[src/rtl/compute_unit_pipe.sv]
// Two-stage register-file ALU: decode/operand-fetch register (D), then execute into the output register.
// Latency: result valid one edge after acceptance; 1 instruction/cycle while out_ready=1.
// Backpressure: out_valid & !out_ready holds out_* and D; in_ready drops once D is full.
module compute_unit_pipe #(
    parameter  int DATA_W   = 8,
    parameter  int NUM_REGS = 16,
    localparam int RID_W    = $clog2(NUM_REGS)
) (
    input  logic              clk,
    input  logic              rst_n,
    input  logic              in_valid,
    output logic              in_ready,
    input  logic [3:0]        in_op,
    input  logic [RID_W-1:0]  in_tgt,
    input  logic [RID_W-1:0]  in_src0,
    input  logic [RID_W-1:0]  in_src1,
    input  logic [DATA_W-1:0] in_imm,
    output logic              out_valid,
    input  logic              out_ready,
    output logic [DATA_W-1:0] out_data,
    output logic [RID_W-1:0]  out_tgt,
    output logic              out_zero,
    output logic              out_carry,
    output logic              out_err
);

    localparam logic [3:0] OP_NOP = 4'h0;
    localparam logic [3:0] OP_LD  = 4'h1;
    localparam logic [3:0] OP_ADD = 4'h2;
    localparam logic [3:0] OP_SUB = 4'h3;
    localparam logic [3:0] OP_AND = 4'h4;
    localparam logic [3:0] OP_OR  = 4'h5;
    localparam logic [3:0] OP_NOT = 4'h6;
    localparam logic [3:0] OP_XOR = 4'h7;
    localparam logic [3:0] OP_SHL = 4'h8;
    localparam logic [3:0] OP_SHR = 4'h9;
    localparam logic [3:0] OP_MOV = 4'hA;

    localparam logic [DATA_W-1:0] SH_LIM = DATA_W'(DATA_W);

    logic [DATA_W-1:0] rf [NUM_REGS];

    logic              d_valid;
    logic [3:0]        d_op;
    logic [RID_W-1:0]  d_tgt;
    logic [DATA_W-1:0] d_imm;
    logic [DATA_W-1:0] d_a;
    logic [DATA_W-1:0] d_b;

    logic              advance;
    logic              accept;
    logic              wb_en;
    logic              x_wr;
    logic [DATA_W-1:0] x_res;
    logic              x_carry;
    logic              x_err;
    logic [DATA_W:0]   x_sum;
    logic [DATA_W:0]   x_diff;
    logic              x_sh_big;
    logic [DATA_W-1:0] src0_val;
    logic [DATA_W-1:0] src1_val;

    assign advance  = !out_valid || out_ready;
    assign in_ready = !d_valid || advance;
    assign accept   = in_valid && in_ready;

    always_comb begin
        x_res    = '0;
        x_carry  = 1'b0;
        x_err    = 1'b0;
        x_sum    = {1'b0, d_a} + {1'b0, d_b};
        x_diff   = {1'b0, d_a} - {1'b0, d_b};
        x_sh_big = (d_b >= SH_LIM);
        case (d_op)
            OP_NOP: x_res = '0;
            OP_LD:  x_res = d_imm;
            OP_ADD: begin
                x_res   = x_sum[DATA_W-1:0];
                x_carry = x_sum[DATA_W];
            end
            // The extra MSB of the difference is the unsigned borrow.
            OP_SUB: begin
                x_res   = x_diff[DATA_W-1:0];
                x_carry = x_diff[DATA_W];
            end
            OP_AND: x_res = d_a & d_b;
            OP_OR:  x_res = d_a | d_b;
            OP_NOT: x_res = ~d_a;
            OP_XOR: x_res = d_a ^ d_b;
            OP_SHL: x_res = x_sh_big ? '0 : (d_a << d_b);
            OP_SHR: x_res = x_sh_big ? '0 : (d_a >> d_b);
            OP_MOV: x_res = d_a;
            default: x_err = 1'b1;
        endcase
    end

    assign x_wr  = (d_op >= OP_LD) && (d_op <= OP_MOV);
    assign wb_en = advance && d_valid && x_wr;

    // An instruction accepted on the same edge as a writeback must see the new value.
    assign src0_val = (wb_en && (d_tgt == in_src0)) ? x_res : rf[in_src0];
    assign src1_val = (wb_en && (d_tgt == in_src1)) ? x_res : rf[in_src1];

    always_ff @(posedge clk or negedge rst_n) begin
        if (!rst_n) begin
            for (int i = 0; i < NUM_REGS; i++) begin
                rf[i] <= '0;
            end
        end else if (wb_en) begin
            rf[d_tgt] <= x_res;
        end
    end

    always_ff @(posedge clk or negedge rst_n) begin
        if (!rst_n) begin
            d_valid <= 1'b0;
            d_op    <= '0;
            d_tgt   <= '0;
            d_imm   <= '0;
            d_a     <= '0;
            d_b     <= '0;
        end else if (accept) begin
            d_valid <= 1'b1;
            d_op    <= in_op;
            d_tgt   <= in_tgt;
            d_imm   <= in_imm;
            d_a     <= src0_val;
            d_b     <= src1_val;
        end else if (advance) begin
            d_valid <= 1'b0;
        end
    end

    always_ff @(posedge clk or negedge rst_n) begin
        if (!rst_n) begin
            out_valid <= 1'b0;
            out_data  <= '0;
            out_tgt   <= '0;
            out_zero  <= 1'b0;
            out_carry <= 1'b0;
            out_err   <= 1'b0;
        end else if (advance) begin
            out_valid <= d_valid;
            if (d_valid) begin
                out_data  <= x_res;
                out_tgt   <= d_tgt;
                out_zero  <= (x_res == '0);
                out_carry <= x_carry;
                out_err   <= x_err;
            end
        end
    end

endmodule

[config.mk]
export PLATFORM = ihp-sg13g2
export DESIGN_NAME = compute_unit_pipe
export DESIGN_NICKNAME = d
export VERILOG_FILES = /design/src/rtl/compute_unit_pipe.sv
export SDC_FILE = /design/constraint.sdc
export NUM_CORES = 1
export LEC_CHECK = 0
export BUFFER_PORTS_ARGS = -buffer_cell sg13g2_buf_2
export CAP_MARGIN = 20
export CORE_MARGIN = 24
export CORE_UTILIZATION = 45
export DETAILED_ROUTE_END_ITERATION = 10
export PLACE_DENSITY = 0.65
export SETUP_SLACK_MARGIN = 0.02
export SLEW_MARGIN = 20
export SYNTH_ARGS = -nofsm -noshare
export SYNTH_HDL_FRONTEND = slang
export SYNTH_SLANG_ARGS = --single-unit
export TNS_END_PERCENT = 1
[constraint.sdc]
create_clock -name clk -period 2.5 [get_ports clk]
set_clock_uncertainty 0.15 [all_clocks]
set_input_delay 0.5 -clock clk [delete_from_list [all_inputs] [get_ports clk]]
set_output_delay 0.5 -clock clk [all_outputs]
set_load 0.05 [all_outputs]
After elaboration in Yosys (flattened, before gate mapping)
Cells that the tools add are included.
Widths: inputs -> output; s select.
{ "classes": {"add_sub_neg": 2, "magnitude_cmp": 7, "n_eq_ne": 12, "shifts": 2, "n_mux": 18, "n_bitwise": 7, "n_reduce_logical": 16} }
{ "ops": {"columns": ["op", "n"], "rows": [
  ["$bwmux 128", 1],
  ["$pmux 8 s10", 1],
  ["$mux 8", 9],
  ["$bmux 8 s4", 2],
  ["$demux 8 s4", 1],
  ["$eq 4x3->1 const B", 4],
  ["$ge 5x5->1 const B", 3],
  ["$not 4->5", 3],
  ["$eq 4x4->1 const B", 3],
  ["$reduce_or 11->1", 1],
  ["$add 8x8->9", 1],
  ["$sub 8x8->9", 1],
  ["$and 8x8->8", 1],
  ["$eq 4x2->1 const B", 2],
  ["$eq 4x4->1", 2],
  ["$ge 8x4->1 const B", 1],
  ["$logic_not 8->1", 1],
  ["$not 8->8", 1],
  ["$or 8x8->8", 1],
  ["$shl 8x8->8", 1],
  ["$shr 8x8->8", 1],
  ["$xor 8x8->8", 1],
  ["$logic_and 1x1->1", 7],
  ["$lt 5x1->1 const B", 1],
  ["other kinds (10)", 14]
]} }
{ "word_totals": {"reg_bits": 177, "in_bits": 28, "out_inout_bits": 17} }

Longest topological paths before layout
{ "logic_depth": {"depth_word": 6, "depth_mapped": 12} }

Worst setup path after synthesis
No wires, ideal clock.
{ "synth_timing": {"path_kind": "input to register", "startpoint": "input out_ready", "endpoint": "register rf[10] in the netlist's numbering", "setup_time_ns": 0.122, "arrival_time_ns": 1.761, "slack_ns": 0.467, "stages": 10, "path_cell_list": "nand2b_1 > nand2_1 > buf_1 > a221oi_1 > buf_1 > nand3_1 > buf_1 > nor3_1 > buf_1 > mux2_1"} }
{ "synth_via": {"elab_chain_len": 3} }
{ "synth_rtl": {"columns": ["item", "line_no", "rtl"], "rows": [
  ["start: declaration", "19", "input logic out_ready,"],
  ["$logic_or 1x1->1", "63", "assign advance = !out_valid || out_ready;"],
  ["$logic_and 1x1->1 (2 in series)", "98", "assign wb_en = advance && d_valid && x_wr;"],
  ["end signal: indexed assignment", "110", "rf[d_tgt] <= x_res;"],
  ["end: declaration", "41", "logic [DATA_W-1:0] rf [NUM_REGS];"]
]} }
No other way between the ends.
A chain may end at the register's enable or synchronous reset.

Final worst setup path
{ "layout_timing": {"startpoint": "register d_b[0]", "endpoint": "register out_zero"} }
{ "layout_via": {"elab_chain_len": 4} }
{ "layout_rtl": {"columns": ["item", "line_no", "rtl"], "rows": [
  ["start: declaration", "48", "logic [DATA_W-1:0] d_b;"],
  ["start signal: assignment", "128", "d_b <= src1_val;"],
  ["$ge 8x4->1 (tied with other cells)", "73", "x_sh_big = (d_b >= SH_LIM);"],
  ["$mux 8 (on tied branches)", "91, 90", null],
  ["$pmux 8 s10 (*)", "74", "case (d_op)"],
  ["$logic_not 8->1 (*)", "147", "out_zero <= (x_res == '0);"],
  ["end signal: assignment", "147", null],
  ["end: declaration", "22", "output logic out_zero,"]
]} }
Mark *: on every way between the ends. The rest lies on a longest branch, timed or not.

==> run metrics <==
CTS tree=built; WS Path Type=reg2reg; setup bufs post-CTS=0; setup TNS=0 ps; H-tree levels=5; leading area contributor after synthesis=dfrbpq_1; Clock Latency Late Sink=370 ps; Synthesized Nets=1059; fraction of layout cells with a size suffix above 1=0.09983; Inst Count DP=1138; largest net degree at the start of global routing=17; Achievable Freq=0.4293 GHz; r2r startpoint=d_b[0]; CP Launch Type=flop; Antenna Cells=0; post-detail-place hpwl=33.40 mm; worst path arrival time=2420 ps; failing checks=fanout limit; share of Yosys cell area claimed by the top area cell type=0.4383; Routed Antenna Nets=0; CP max FO=7; Synth Register Bits=177; Post-Synthesis Cells=1031; min Tclk post-route=2330 ps; peak supply drop=0.006989 V; Layout Nets=1217; overall die width=257.7 um; Std-Cell Rows=54; vias in the first global route=9018; Critical Path End Type=flop; count of different cell masters after synthesis=36; clock root buffer master=buf_8; first-pass detailed-route iteration total=5; Post-CTS Resized=0; GRT Overall Usage=0.08684; Filler cells=2308; wire length on Metal3=19.27 mm; leakage power=1.424 uW; port bufs=44; clock buffer count from CTS=49; final WL=43.69 mm; sequential element share of the synthesized area=0.4383; routed via count=8769; worst slew pin tran=516.3 ps; Routed WL per cell=36.35 um; Final Hold Viols=0; Setup-failing EPs final=0; fin crit share=0.9318; die area=66400 um^2; clock slew at reported path FFs=30 ps; final cell count without fillers=1202; max-fanout violation count=1; hold_sp=out_data[4]; gr ovfl total=0; cts-stage hold buffer count=0; main flop type after synthesis=dfrbpq_1; DR top layer=Metal5; initial drt markers=597; DR WL Metal4=2.085 mm; Worst EP required=2590 ps; Slew headroom=0.7941; global-route wire length before repair=66.04 mm; power per cell area=520.6 nW/um^2; Vias/cell=7.295; post-synthesis cell area=19790 um^2; Placer Congestion=0.4757; IO Pins=45; Max-cap violations=0; Max clock buf depth=3; outcome=finished with violations; area grow syn2layout=12.06%; Slew Viols, Final=0; Core Area=42720 um^2; Routed Metal2 length=22.27 mm; Well Taps=0; crit path from=d_b[0]; cells taking the most area after synthesis=dfrbpq_1 44%, mux4_1 16%, mux2_1 9.5%; number of warnings issued by yosys=1; initial antenna violation count=0; RSZ-0062 raised after global routing=no; Initial Utilization=0.4632; DRC errors left=0; Num Clock Sinks=177; Syn Area/Cell=19.19 um^2; type of the worst min-delay path=reg2reg; DIE HEIGHT=257.7 um
## layer usage
layer,vias to the layer above,global-route usage
Metal5,-,0
Metal4,6,0.002100
Metal3,286,0.1390
Metal2,4156,0.2142
Metal1,4321,-
## per-stage QoR
step	area [um^2]	setup slack [ps]	hold WS, ps	utilization	power, uW
after global placement	20590	227.0	123.1	0.4819	8597
after global routing	22170	30.82	112.1	0.5190	12030
final	22170	170.4	131.8	0.5190	11540
after CTS	22170	168.6	121.2	0.5190	11530
after floorplan	19790	466.9	121.7	-	7806
after detailed placement	20590	187.1	124.7	0.4819	8651
## critical path, stage by stage (launching register included)
cell and delay, ps:
dfrbpq_1 210, buf_1 180, buf_1 180, mux4_1 260, a21oi_1 80, nand2b_1 80, a221oi_1 70, nand3b_1 400
nor4_1 250, nand4_1 200, o21ai_1 150
## worst paths after layout
path	endpoint	slack [ps]	depth (start not counted)
max in group asynchronous	rf[89]	1260	4
setup reg to reg	out_zero	170	10
min in group asynchronous	rf[87]	380	2
setup / recovery	out_zero	170	10
hold reg to reg	out_data[4]	130	2
hold / removal	out_data[4]	130	2
## kinds of logic after synthesis
| logic type | synth area share |
|---|---|
| compound gates | 0.1037 |
| xor+xnor | 0.01467 |
| buf+inv | 0.05548 |
| flops | 0.4383 |
| mux | 0.2571 |
| simple gates | 0.1308 |
## sequential cells by signal (all words and copies together) (netlist names)
signal,flops
out_carry,1
d_valid,1
out_valid,1
out_err,1
d_tgt,4
rf,128
d_a,8
out_tgt,4
d_imm,8
d_b,8
out_data,8
d_op,4
out_zero,1
## cell usage in the layout, fill, tap and decap left out, types with 14 or more instances in the layout
master | Yosys | routed
mux4_1 | 84 | 84
nand2b_1 | 19 | 19
and2_1 | 17 | 17
nor4_1 | 14 | 14
buf_16 | 1 | 16
a21oi_1 | 59 | 59
xor2_1 | 14 | 14
a221oi_1 | 19 | 19
buf_1 | 92 | 158
o21ai_1 | 97 | 97
nand2_1 | 106 | 106
nor2_1 | 52 | 52
mux2_1 | 104 | 104
dfrbpq_1 | 177 | 177
a22oi_1 | 19 | 19
nor2b_1 | 29 | 29
buf_8 | 2 | 34
inv_1 | 22 | 37
buf_2 | 20 | 63
## cells in the mapped netlist, types with 3 or more instances
| master | count |
|---|---|
| dfrbpq_1 | 177 |
| nand2_1 | 106 |
| mux2_1 | 104 |
| o21ai_1 | 97 |
| buf_1 | 92 |
| mux4_1 | 84 |
| a21oi_1 | 59 |
| nor2_1 | 52 |
| nor2b_1 | 29 |
| inv_1 | 22 |
| buf_2 | 20 |
| a221oi_1 | 19 |
| a22oi_1 | 19 |
| nand2b_1 | 19 |
| and2_1 | 17 |
| nor4_1 | 14 |
| xor2_1 | 14 |
| nand3_1 | 13 |
| nor3_1 | 13 |
| a21o_1 | 11 |
| nand4_1 | 11 |
| and4_1 | 6 |
| nand3b_1 | 6 |
| xnor2_1 | 6 |
| or4_1 | 4 |
| and3_1 | 3 |
| or2_1 | 3 |
## layout make-up
cell class / instances / area (um^2) / share of cell area
inverter: 23 / 127.0 / 0.005728
multi-input combinational: 714 / 10020 / 0.4518
sequential: 177 / 8671 / 0.3911
clock inverter: 15 / 81.65 / 0.003682
clock buffer: 49 / 1504 / 0.06784
timing repair buffer: 224 / 1771 / 0.07987
## power breakdown
| part | total (uW) | internal (uW) | switching, uW |
|---|---|---|---|
| clock network | 2860 | 1920 | 945 |
| registers | 5600 | 5090 | 507 |
| logic | 3080 | 1430 | 1650 |
| total | 11500 | 8440 | 3100 |
(Power assumes the default switching activity.)
